--- config.mk ---
export PLATFORM = asap7
export DESIGN_NAME = minterm_encoder_seq_flat
export DESIGN_NICKNAME = d
export VERILOG_FILES = /design/src/rtl/minterm_encoder_seq_pkg.sv /design/src/rtl/minterm_encoder_seq_if.sv /design/src/rtl/minterm_encoder_seq_prio_enc_lsb.sv /design/src/rtl/minterm_encoder_seq.sv /design/src/flat_wrapper.sv
export SDC_FILE = /design/constraint.sdc
export NUM_CORES = 1
export LEC_CHECK = 0
export BUFFER_PORTS_ARGS = -buffer_cell BUFx2_ASAP7_75t_R
export CORE_ASPECT_RATIO = 1.4
export CORE_UTILIZATION = 55
export CORNER = TC
export DETAILED_ROUTE_END_ITERATION = 7
export GPL_TIMING_DRIVEN = 0
export PLACE_DENSITY = 0.85
export SLEW_MARGIN = 20
export SYNTH_ARGS = -nofsm -noshare
export SYNTH_HDL_FRONTEND = slang
export SYNTH_SLANG_ARGS = --single-unit
--- constraint.sdc ---
# times in ps, capacitances in fF
create_clock -name clk -period 345 [get_ports clk]
set_input_delay 17.25 -clock clk [delete_from_list [all_inputs] [get_ports clk]]
set_output_delay 17.25 -clock clk [all_outputs]
set_load 3 [all_outputs]
--- src/rtl/minterm_encoder_seq_pkg.sv ---
// minterm_encoder_seq_pkg: shared widths and FSM state encoding for the minterm encoder.
package minterm_encoder_seq_pkg;
    localparam int MINT_W = 16;
    localparam int MINT_IDX_W = $clog2(MINT_W);
    typedef enum logic [1:0] {
        IDLE = 2'd0,
        SCAN = 2'd1,
        DONE = 2'd2
    } state_t;
endpackage

--- src/rtl/minterm_encoder_seq_if.sv ---
// minterm_encoder_seq_if: load request, minterm vector and index stream handshake.
interface minterm_encoder_seq_if;
    import minterm_encoder_seq_pkg::*;
    logic en;
    logic start;
    logic [0:MINT_W-1] m_in;
    logic [MINT_IDX_W-1:0] idx_out;
    logic valid;
    logic ready;
    logic last;
    logic busy;
    logic done;
    logic [MINT_IDX_W:0] count;
    modport master (
        output en, start, m_in, ready,
        input idx_out, valid, last, busy, done, count
    );
    modport slave (
        input en, start, m_in, ready,
        output idx_out, valid, last, busy, done, count
    );
endinterface

--- src/rtl/minterm_encoder_seq_prio_enc_lsb.sv ---
// prio_enc_lsb: index of the lowest set bit of v, plus a nonzero flag.
module prio_enc_lsb #(
    parameter int W = 16,
    parameter int IDX_W = 4
) (
    input  logic [W-1:0] v,
    output logic [IDX_W-1:0] idx,
    output logic nz
);
    always_comb begin
        idx = '0;
        for (int k = W - 1; k >= 0; k--)
            if (v[k]) idx = IDX_W'(k);
    end
    assign nz = |v;
endmodule

--- src/rtl/minterm_encoder_seq.sv ---
// minterm_encoder_seq: serially emits the index of every set minterm, lowest first,
// over a valid/ready handshake.
module minterm_encoder_seq
    import minterm_encoder_seq_pkg::*;
(
    input  logic clk,
    input  logic rst,
    minterm_encoder_seq_if.slave bus
);
    localparam int W = MINT_W;
    localparam int IDX_W = MINT_IDX_W;
    localparam logic [IDX_W:0] CNT_ONE = (IDX_W + 1)'(1);
    state_t state;
    logic [W-1:0] pending, m_le, rest;
    logic [IDX_W-1:0] low_idx;
    logic [IDX_W:0] cnt;
    logic nz, single;
    // m_in is declared [0:W-1]; bit k must land on weight 2^k so pending-1 clears the lowest minterm
    always_comb begin
        m_le = '0;
        for (int k = 0; k < W; k++)
            m_le[k] = bus.m_in[k];
    end
    prio_enc_lsb #(.W(W), .IDX_W(IDX_W)) u_prio (
        .v(pending),
        .idx(low_idx),
        .nz(nz)
    );
    assign rest = pending & (pending - W'(1));
    assign single = nz && (rest == '0);
    assign bus.idx_out = low_idx;
    assign bus.valid = (state == SCAN);
    assign bus.busy = (state == SCAN);
    assign bus.last = (state == SCAN) && single;
    assign bus.done = (state == DONE);
    assign bus.count = cnt;
    always_ff @(posedge clk) begin
        if (rst) begin
            state <= IDLE;
            pending <= '0;
            cnt <= '0;
        end else begin
            case (state)
                IDLE: if (bus.start && bus.en) begin
                    pending <= m_le;
                    cnt <= '0;
                    state <= (m_le != '0) ? SCAN : DONE;
                end
                SCAN: if (bus.ready) begin
                    pending <= rest;
                    cnt <= cnt + CNT_ONE;
                    if (single) state <= DONE;
                end
                default: state <= IDLE;
            endcase
        end
    end
endmodule
--- src/flat_wrapper.sv ---
// flat-port wrapper written by rule: the top's interface ports become plain ports
module minterm_encoder_seq_flat import minterm_encoder_seq_pkg::*;
  (clk, rst, bus_en, bus_start, bus_m_in, bus_ready, bus_idx_out, bus_valid, bus_last, bus_busy, bus_done, bus_count);
  minterm_encoder_seq_if bus_i ();
  input  logic clk;
  input  logic rst;
  input wire logic [$bits(bus_i.en)-1:0] bus_en;
  input wire logic [$bits(bus_i.start)-1:0] bus_start;
  input wire logic [$bits(bus_i.m_in)-1:0] bus_m_in;
  input wire logic [$bits(bus_i.ready)-1:0] bus_ready;
  output wire logic [$bits(bus_i.idx_out)-1:0] bus_idx_out;
  output wire logic [$bits(bus_i.valid)-1:0] bus_valid;
  output wire logic [$bits(bus_i.last)-1:0] bus_last;
  output wire logic [$bits(bus_i.busy)-1:0] bus_busy;
  output wire logic [$bits(bus_i.done)-1:0] bus_done;
  output wire logic [$bits(bus_i.count)-1:0] bus_count;
  assign bus_i.en = bus_en;
  assign bus_i.start = bus_start;
  assign bus_i.m_in = bus_m_in;
  assign bus_i.ready = bus_ready;
  assign bus_idx_out = bus_i.idx_out;
  assign bus_valid = bus_i.valid;
  assign bus_last = bus_i.last;
  assign bus_busy = bus_i.busy;
  assign bus_done = bus_i.done;
  assign bus_count = bus_i.count;
  minterm_encoder_seq u_core (.clk(clk), .rst(rst), .bus(bus_i));
endmodule
Yosys cells after proc, flatten, opt, wreduce, memory -nomap -nowiden. Cells that the tools add are included.

Word-level logic and storage cells: 48. Register bits: 23. Input bits: 21. Output and inout port bits: 13.

Muxes and demuxes: 27. Reduce and logical (&&, ||, !) cells: 10. $add $sub $neg: 2. Equal/unequal tests: 5. Bitwise operators: 1.

Operators by type and width (number): 4-bit two-way mux (16); 16-bit two-way mux (2); 16-bit one-hot mux with 2 select lines (1); 16-bit AND (1); 16-bit logical NOT (1); 16-bit nonzero test (1); 16-bit OR reduction (1); 16-bit by 1-bit subtractor with 16-bit output (second input constant) (1); 5-bit two-way mux (2); 5-bit one-hot mux with 2 select lines (1); 2-bit two-way mux (4); 3-bit AND reduction (2); 5-bit by 1-bit adder with 5-bit output (second input constant) (1); 2-bit by 1-bit inequality test with 1-bit output (second input constant) (2); 2-bit one-hot mux with 2 select lines (1); 1-bit logical AND (3); 2-bit by 1-bit == test with 1-bit output (second input constant) (1); 2-bit == test (second input constant) (1); 2-bit logical NOT (1); 2-bit inequality test (second input constant) (1); 2-bit nonzero test (1).

Depth between registers and ports, before layout. Gate-level depths: netlist of run 1.

Word-level depth: 16. Mapped depth: 8. Depth with buffers taken out: 6.

Cells and area by module. Synthesis of run 1 repeated with hierarchy kept, for this count alone.

Cells, all modules: 219. Area total of the unflattened synthesis: 24.524 µm².

By module, submodules not included: minterm_encoder_seq (sequential area each 6.707 µm², cells an instance 183, area an instance 21.476 µm², instances 1); prio_enc_lsb (sequential area each 0.000 µm², cells an instance 36, area an instance 3.047 µm², instances 1).

Worst setup path after synthesis of run 1. Ideal clock, no wire load.

Path type: register to register. Start point: register u_core.pending[6]. End point: register u_core.state[1]. Path slack: 36.0 ps. Setup time: 20.2 ps. Buffers on the path: 0. Required time: 324.8 ps. Stages on the path, launching flop included: 7. Clock period less this slack: 309.0 ps. Arrival time: 288.8 ps. Path through: DFFHQNx1 AND4x2 AND5x1 OA222x2 AND5x1 OA211x2 OA211x2.

Longest elaborated chain between the ends: 6. Elaborated cells between the ends (all ways): 7. Classes of those cells: add/sub (1); eq/ne (1); bitwise (1); reduce/logical (4).

Ends and longest elaborated chain: from (decl) (RTL line minterm_encoder_seq.sv:14) `logic [W-1:0] pending, m_le, rest;`; from (signal assigned) (RTL line minterm_encoder_seq.sv:45) `pending <= m_le;`; from (signal assigned) (RTL line minterm_encoder_seq.sv:50) `pending <= rest;`; 16-bit by 1-bit subtractor with 16-bit output (RTL line minterm_encoder_seq.sv:29) `assign rest = pending & (pending - W'(1));`; 16-bit AND (RTL line minterm_encoder_seq.sv:29); 16-bit logical NOT (RTL line minterm_encoder_seq.sv:30) `assign single = nz && (rest == '0);`; 1-bit logical AND (*) (RTL line minterm_encoder_seq.sv:30); 2-bit by 1-bit inequality test with 1-bit output (no source line) (*); 3-bit AND reduction (no source line) (*); to (signal assigned) (RTL line minterm_encoder_seq.sv:47) `state <= (m_le != '0) ? SCAN : DONE;`; to (decl) (RTL line minterm_encoder_seq.sv:13) `state_t state;`.

Mark *: on every way between the ends. The rest lies on a longest branch, timed or not. A chain may end at the register's enable or synchronous reset.

Worst setup path in the final report of run 1.
Start point: register u_core.pending[2]. End point: output port bus_last.

Longest elaborated chain between the ends: 5. Elaborated cells between the ends (all ways): 6. Classes of those cells: add/sub (1); bitwise (1); reduce/logical (4).

Ends and longest elaborated chain: 16-bit by 1-bit subtractor with 16-bit output (RTL line minterm_encoder_seq.sv:29); 16-bit AND (RTL line minterm_encoder_seq.sv:29); 16-bit logical NOT (RTL line minterm_encoder_seq.sv:30); 1-bit logical AND (*) (RTL line minterm_encoder_seq.sv:30); 1-bit logical AND (*) (RTL line minterm_encoder_seq.sv:34) `assign bus.last = (state == SCAN) && single;`; to (decl) (RTL line flat_wrapper.sv:13) `output wire logic [$bits(bus_i.last)-1:0] bus_last;`.

Marks and branches as above.

==> results of run 1 <==
==> state kept, by name, indices dropped and copies added (netlist names) <==
register	count
u_core.pending	16
u_core.bus.count	5
u_core.state	2
==> final timing paths <==
kind	from	endpoint	slack (ps)	cells past startpoint
worst max-delay path	u_core.pending[2]	bus_last	-20	9
worst min-delay path	bus_m_in[13]	u_core.pending[2]	0.9	4
worst max register to register	u_core.state[0]	u_core.bus.count[3]	19	7
worst min register to register	u_core.bus.count[2]	u_core.bus.count[2]	66	2
==> cell type report <==
| class | instances | area (um2) | area share [%] |
|---|---|---|---|
| plain buffers | 16 | 1.33 | 4.12 |
| clock buffers | 4 | 0.656 | 2.04 |
| inverters | 24 | 1.05 | 3.26 |
| multi-input cells | 151 | 15.8 | 49.0 |
| flip-flops and latches | 23 | 6.71 | 20.8 |
| well taps | 58 | 1.69 | 5.25 |
| repair buffers | 64 | 4.97 | 15.4 |
==> metal layers <==
layer | track usage, % | wire length [um]
M5 | 3.09 | 19
M6 | 0 | 0
M2 | 18.6 | 179
M4 | 1.86 | 62
M3 | 20.8 | 310
M7 | 0 | 0
==> logic make-up after synthesis <==
group	synth area share [%]
AND/OR/NAND/NOR	30.9
buffers and inverters	11.3
AO/OA/AOI/OAI	30.1
adder cells (fa/ha/maj)	0.530
flip-flops	27.1
==> worst max-delay path, delay by kind of cell, from the launching register on <==
family / cells / cell delay, ps
and+or+nand+nor: 5 / 141
AOI/OAI and AO/OA: 1 / 31
DFF: 1 / 63
buffers and inverters: 3 / 59
==> power breakdown <==
group          switching, mW  total, mW  internal [mW]
clock network         0.0267     0.0644         0.0377
registers            0.00436     0.0908         0.0864
logic                 0.0735      0.153         0.0792
total                  0.105      0.308          0.203
==> timing repair <==
item                                    CTS  global route
endpoints found under the setup margin    1             1
setup buffers                            15             1
pin swaps                                 9             5
endpoints found under the hold margin    14             0
resized for setup                         9             4
hold buffers                             15             0
==> cells in the final DEF (no fill, tap or decap), types with 6 or more instances in the layout <==
cell,Yosys,final
AND2x2,16,15
AND3x1,20,19
AO21x1,21,20
AO22x1,6,6
BUFx2,16,63
BUFx3,0,17
DFFHQNx1,23,23
INVx1,24,24
NAND2x1,15,15
NOR2x1,10,10
OA21x2,9,9
OAI21x1,9,9
OR3x1,6,6
==> metrics by stage <==
stage	instances	util [%]
2_1_floorplan	218	-
3_3_place_gp	309	65.6
3_5_place_dp	309	65.6
4_1_cts	343	73.7
5_1_grt	340	73.2
6_report	340	73.2
==> results.cfg, run 1 <==
[outcome]
status = complete, but fails checks
violations = setup timing

[flow_run]
cap_viol_max_count = 0

[synthesis]
ys_types = 29
synth_fp_nets = 239
avgSynthCellArea_um2 = 0.113
synth_area_um2 = 24.7
synthTopCellsByArea = DFFHQNx1, AO21x1, AND3x1
synth.top_cell.area_share_pct = 27.1
ys.flop_type = DFFHQNx1
synth_top_cells_by_count = INVx1, DFFHQNx1, AO21x1
synth_top_cell_by_area = DFFHQNx1
synth-seq-cells = 23
ys_seq_area_share_pct = 27.1
async_reset_ff_share_pct = 0
synthCells = 218
yosys_warnings = 1
yosysMostFrequentCell = INVx1

[die]
die_h_um = 9.94
start_util_pct = 56.3
die_area_um2 = 76.2
die_w_um = 7.67
ioPinCount = 34
row_count = 29
core_region_area_um2 = 44.0

[sta]
drv_slew = 0
fin_hold_ws_ps = 0.879
finalCriticalPeriod_ps = 365
fin_crit_sh_pct = 106
rsz0062_at_grt = true
setup_viol = 1
fmax_mhz = 2740
relSlewSlack_pct = 79.5
hold_viol = 0
totalNegativeSetupSlack_ps = -19.7
worst_pin_slew_ps = 65.5
finClkSkew_ps = 5.63
worst_slack_ps = -19.7

[place]
placed_area_um2 = 28.8
post-place-ws_ps = 2.81
place_hpwl_um = 396
buffer_ports.inserted = 33
gp_congestion = 0.528

[clock_tree]
clk_pin_slew_ps = 46
clock-sinks = 23
cts_tree = built
clock_latency_ps = 52
ctsLongestPathBuffers = 2
cts_max_level = 1
cts_buffers = 3
root_buffer = BUFx2

[route]
drt-initial-drc-count = 60
viasPerCell = 6.65
wl_per_cell_um = 1.68
first_pass_iters = 3
drc_errors = 0
vias = 2260
ant_nets = 0
wirelength_um = 571

[min_path]
hold_class = input pin to register

[worst_setup_path]
cpMaxStageDelayCell = DFFHQNx1
critPathMaxStageDelay_ps = 63
end_kind = output pin
critPathRequiredTime_ps = 328
path_class = register to output pin
critPathArrivalTime_ps = 347
path_max_fanout = 4
path_cells = AND4x2, BUFx3, AND3x4, BUFx3, AND3x1, OR3x1, OA211x2, AND2x4, BUFx6f
crit_top_cell = BUFx3
cp-start-kind = register

[layout]
nFillCells = 250
fin_area_um2 = 32.2
syn_to_final_growth_pct = 30.1
antenna_cells = 0
final_nets = 304
drive_gt1_share_pct = 44.7

[power]
p_leak_nw = 30.4
p_per_area_nw_per_um2 = 9560
report.power.total_uw = 308
ir_worst_vdd_v = 0.00511

[grt]
grt_pass1_vias = 2145
grt_max_degree = 15
grt.total_usage_pct = 9.27
grt_pass1_wl_um = 922
globalRouteOverflowTotal = 0
No activity file was read; power rests on OpenSTA's default activity.
==> inputs of run 2 (changes only) <==
- CORE_UTILIZATION: 55 -> 56
- PLACE_DENSITY: 0.85 -> 0.86
==> run 2 against run 1 <==
  * The run still ends with setup timing unresolved
  * Sequential share of layout area rose by 0.51 points
  * Routed wire length fell by 2.6%
  * Total power fell by 10%
  * Global-route usage fell by 0.27 points
  * Non-clock buffer count fell by 3
  * Sequential power barely moved
  * Fmax fell by 0.76%
  * Critical path depth fell by 2
  * Largest cell class unchanged
  * Largest power group unchanged
==> results.cfg, run 2 (synthesis results as in run 1) <==
[layout]
final_common_cell = BUFx2
antenna_cells = 0
drive_gt1_share_pct = 43.7
largest_reg_flops = 16
regMostFlops = u_core.pending
multi_input_area_um2 = 15.7
mostFrequentLayoutCells = BUFx2, INVx1, DFFHQNx1
nFillCells = 232
final_nets = 301
register_area_um2 = 6.72
syn_to_final_growth_pct = 27.3
fin_area_um2 = 31.5

[clock_tree]
ctsLongestPathBuffers = 2
clock_latency_ps = 49
clock-sinks = 23
clk_pin_slew_ps = 41
cts_tree = built
root_buffer = BUFx2
cts_max_level = 1
cts_buffers = 3

[sta]
rsz0062_at_grt = true
finClkSkew_ps = 5.13
setup_viol = 1
drv_slew = 0
fin_crit_sh_pct = 107
finalCriticalPeriod_ps = 368
hold_viol = 0
fmax_mhz = 2720
worst_pin_slew_ps = 62.6
relSlewSlack_pct = 80.4
worst_slack_ps = -22.5
totalNegativeSetupSlack_ps = -22.5

[worst_setup_path]
rr_endpoint = u_core.bus.count[3]
cp-start-kind = register
end_kind = output pin
critPathRequiredTime_ps = 328
cpMaxStageDelayCell = DFFHQNx1
path_cells = AND4x2, AND5x2, OA222x2, AND5x1, OA211x2, AND2x4, BUFx6f
path_class = register to output pin
critPathMaxStageDelay_ps = 65
path_max_fanout = 3
r2r_cells = 7
critPathArrivalTime_ps = 350
worst-path-buf-inv = 1
regToRegSetupSlack_ps = 18
reg2reg_from = u_core.state[0]
path_delay_family = simple AND/OR/NAND/NOR gates

[place]
buffer_ports.inserted = 33
placed_area_um2 = 28.8
gp_congestion = 0.516
place_hpwl_um = 402

[power]
ir_worst_vdd_v = 0.00481
p_per_area_nw_per_um2 = 8760
report.power.total_uw = 276
p_leak_nw = 29.6

[outcome]
status = complete, but fails checks
violations = setup timing

[grt]
grt_pass1_wl_um = 887
globalRouteOverflowTotal = 0
grt_pass1_vias = 2117
grt_max_degree = 13
grt.total_usage_pct = 9.00

[die]
core_region_area_um2 = 42.0
die_area_um2 = 75.1
start_util_pct = 58.8
ioPinCount = 34
die_w_um = 7.62
die_h_um = 9.86
row_count = 28

[route]
ant_nets = 0
wirelength_um = 556
vias = 2261
drt-initial-drc-count = 47
wl_per_cell_um = 1.66
first_pass_iters = 4
drc_errors = 0
viasPerCell = 6.75

[flow_run]
cap_viol_max_count = 0

[min_path]
hold_depth = 4
hold_end = u_core.pending[10]
hold_class = input pin to register
min_from = bus_m_in[5]
## run 2: worst max-delay path by stage
stage	startpoint	to	slack, ps	depth (start not counted)
CTS	u_core.pending[3]	bus_last	-31	9
detailed placement	u_core.pending[1]	bus_last	4	8
global route	u_core.pending[9]	bus_last	-32	9
finish	u_core.pending[3]	bus_last	-23	7
global placement	u_core.pending[1]	bus_last	5	8
floorplan	u_core.pending[6]	u_core.state[1]	36	6
## run 2: area by class of cell
class | count | area share [%]
multi-input cells | 151 | 49.7
flip-flops and latches | 23 | 21.3
repair buffers | 60 | 14.8
well taps | 56 | 5.19
plain buffers | 17 | 4.68
inverters | 24 | 3.33
clock buffers | 4 | 0.926
## run 2: worst register-to-register path: stages (launching register included)
cell	delay, ps
DFFHQNx1	74
AND4x1	26
BUFx2	31
OR2x2	31
BUFx2	38
BUFx2	49
OA211x2	48
AOI211x1	15
## run 2: repair_timing
action,4_1_cts,5_1_grt
pin swaps,7,6
setup buffers,11,4
cloned,0,0
resized for setup,10,2
hold endpoints to repair,10,1
hold buffers,11,1
setup endpoints to repair,1,1
## run 2: power by group
group / total (mW) / internal (mW) / switching, mW
combinational: 0.149 / 0.0769 / 0.0720
clock: 0.0359 / 0.0119 / 0.0241
sequential: 0.0910 / 0.0865 / 0.00451
## run 2: layer usage
| metal | part of all wire, % | track usage (%) | routed length (um) | up-vias |
|---|---|---|---|---|
| M3 | 53 | 19.1 | 295 | 149 |
| M2 | 31 | 18.3 | 175 | 1193 |
| M4 | 10 | 2.29 | 58 | 29 |
| M7 | 0 | 0 | 0 | - |
| M1 | - | - | - | 890 |
| M6 | 0 | 0 | 0 | 0 |
| M5 | 4.7 | 3.74 | 26 | 0 |
## run 2: through the flow
step	hold WS, ps	std cells	setup WS [ps]	utilization, %
floorplan	22.4	218	36.0	-
finish	2.33	335	-22.5	74.9
global placement	43.7	307	4.58	68.4
global route	0.841	335	-31.6	74.9
detailed placement	44.0	307	3.94	68.4
CTS	1.29	333	-31.2	74.7
==> inputs of run 3 (changes only) <==
- BUFFER_PORTS_ARGS: -buffer_cell BUFx2_ASAP7_75t_R -> -buffer_cell BUFx4_ASAP7_75t_R
==> run 3 against run 2 <==
  * The run still ends with setup timing unresolved
  * Global-route usage increased by 0.23 points
  * Cell count fell by 0.90%
  * Clock power grew 4%
  * Utilization up 1.9 points
  * Die area stayed put
  * Clock-buffer cell count unchanged
  * Non-clock buffer count down 3
  * Clock skew down 0.95 ps
  * Hold slack better by 2.3 ps
  * Via count fell by 2.7%
  * Worst setup slack worse by 2.8 ps
  * Critical path type unchanged
  * Critical endpoint unchanged
==> results.cfg, run 3 (synthesis results as in run 1) <==
[worst_setup_path]
crit_top_cell = BUFx6f
cp-start-kind = register
critPathMaxStageDelay_ps = 63
path_cells = BUFx6f, AND4x1, AND3x1, BUFx3, AO21x1, AND5x1, OA211x2, AND2x4, BUFx6f
critPathArrivalTime_ps = 353
path_max_fanout = 4
end_kind = output pin
path_class = register to output pin
critPathRequiredTime_ps = 328
cpMaxStageDelayCell = DFFHQNx1

[power]
p_seq_share_pct = 31.5
p_leak_nw = 31.6
p_switching_uw = 103
comb_power_share_pct = 55.6
internal-power_uw = 185
ir_worst_vdd_v = 0.00446
p_sw_share_pct = 35.8
p_per_area_nw_per_um2 = 8930
report.power.total_uw = 288
clock_power_share_pct = 12.9

[layout]
fin_cells = 332
antenna_cells = 0
final_nets = 298
fin_util_pct = 76.8
drive_gt1_share_pct = 42.8
mostFrequentLayoutCells = BUFx4, INVx1, BUFx2, DFFHQNx1, AO21x1
nFillCells = 224
syn_to_final_growth_pct = 30.5
largest_reg_flops = 16
final_common_cell = BUFx4
regMostFlops = u_core.pending
fin_area_um2 = 32.3

[route]
ant_nets = 0
wl_m2_um = 201
drt-initial-drc-count = 30
first_pass_iters = 2
drc_errors = 0
m3WireLength_um = 295
viasPerCell = 6.63
wl_m4_um = 42
vias = 2201
wl_per_cell_um = 1.70
wirelength_um = 564

[die]
die_w_um = 7.62
start_util_pct = 58.8
core_region_area_um2 = 42.0
ioPinCount = 34
die_h_um = 9.86
row_count = 28
die_area_um2 = 75.1

[clock_tree]
clock_latency_ps = 50
clk_pin_slew_ps = 41
cts_buffers = 3
cts_tree = built
cts_max_level = 1
ctsLongestPathBuffers = 2
root_buffer = BUFx2
clock-sinks = 23

[sta]
finalCriticalPeriod_ps = 370
worst_slack_ps = -25.3
setup_viol = 1
fin_crit_sh_pct = 107
drv_slew = 0
fmax_mhz = 2700
finClkSkew_ps = 4.18
totalNegativeSetupSlack_ps = -25.3
worst_pin_slew_ps = 65.5
relSlewSlack_pct = 79.5
fin_hold_ws_ps = 4.65
rsz0062_at_grt = true
hold_viol = 0

[place]
gp_congestion = 0.512
place_hpwl_um = 414
dp_cells = 307
placed_area_um2 = 29.7
buffer_ports.inserted = 33
post-place-ws_ps = 1.49

[outcome]
status = complete, but fails checks
violations = setup timing

[grt]
grt_max_degree = 13
globalRouteOverflowTotal = 0
grt_pass1_wl_um = 918
grt_pass1_vias = 2135
grt.total_usage_pct = 9.23

[min_path]
hold_class = input pin to register

[flow_run]
cap_viol_max_count = 0
## run 3: worst paths after layout
| kind | from | slack [ps] | depth (start not counted) | end |
|---|---|---|---|---|
| min reg2reg | u_core.bus.count[2] | 67 | 2 | u_core.bus.count[2] |
| max reg2reg | u_core.state[0] | 22 | 7 | u_core.bus.count[3] |
| max | u_core.pending[9] | -25 | 9 | bus_last |
| min | bus_m_in[10] | 5 | 4 | u_core.pending[5] |
## run 3: power groups by stage
| stage | Sequential (mW) | Clock (mW) | Combinational (mW) |
|---|---|---|---|
| global route | 0.0914 | 0.0384 | 0.166 |
| finish | 0.0910 | 0.0372 | 0.160 |
| CTS | 0.0907 | 0.0363 | 0.159 |
| floorplan | 0.0946 | 0 | 0.109 |
| global placement | 0.0952 | 0 | 0.137 |
| detailed placement | 0.0953 | 0 | 0.138 |
## run 3: cell type report
cell class,instances,area (um2),area share (%)
Buffer,17,1.47,4.56
Clock buffer,4,0.292,0.903
Inverter,24,1.05,3.25
Multi-Input combinational cell,151,15.7,48.5
Sequential cell,23,6.71,20.8
Tap cell,56,1.63,5.06
Timing Repair Buffer,57,5.48,17.0
## run 3: routing by layer
metal	share of wire, %	up-vias	track usage [%]
M4	7.4	23	2.24
M7	0	-	0
M1	-	884	-
M3	52	112	20.1
M6	0	0	0
M5	4.1	0	2.98
M2	36	1182	19.1
## run 3: timing repair
action | 4_1_cts | 5_1_grt
pin swaps | 7 | 4
cloned | 0 | 0
gates resized for setup | 10 | 1
hold buffers | 6 | 0
endpoints found under the setup margin | 1 | 1
hold endpoints to repair | 6 | 0
setup buffers | 14 | 4
## run 3: critical path: cells and delay by family (launching register included)
kind / cells / cell delay [ps]
AND/OR/NAND/NOR: 4 / 126
AO/OA/AOI/OAI: 2 / 54
buffers and inverters: 3 / 59
flip-flops: 1 / 63
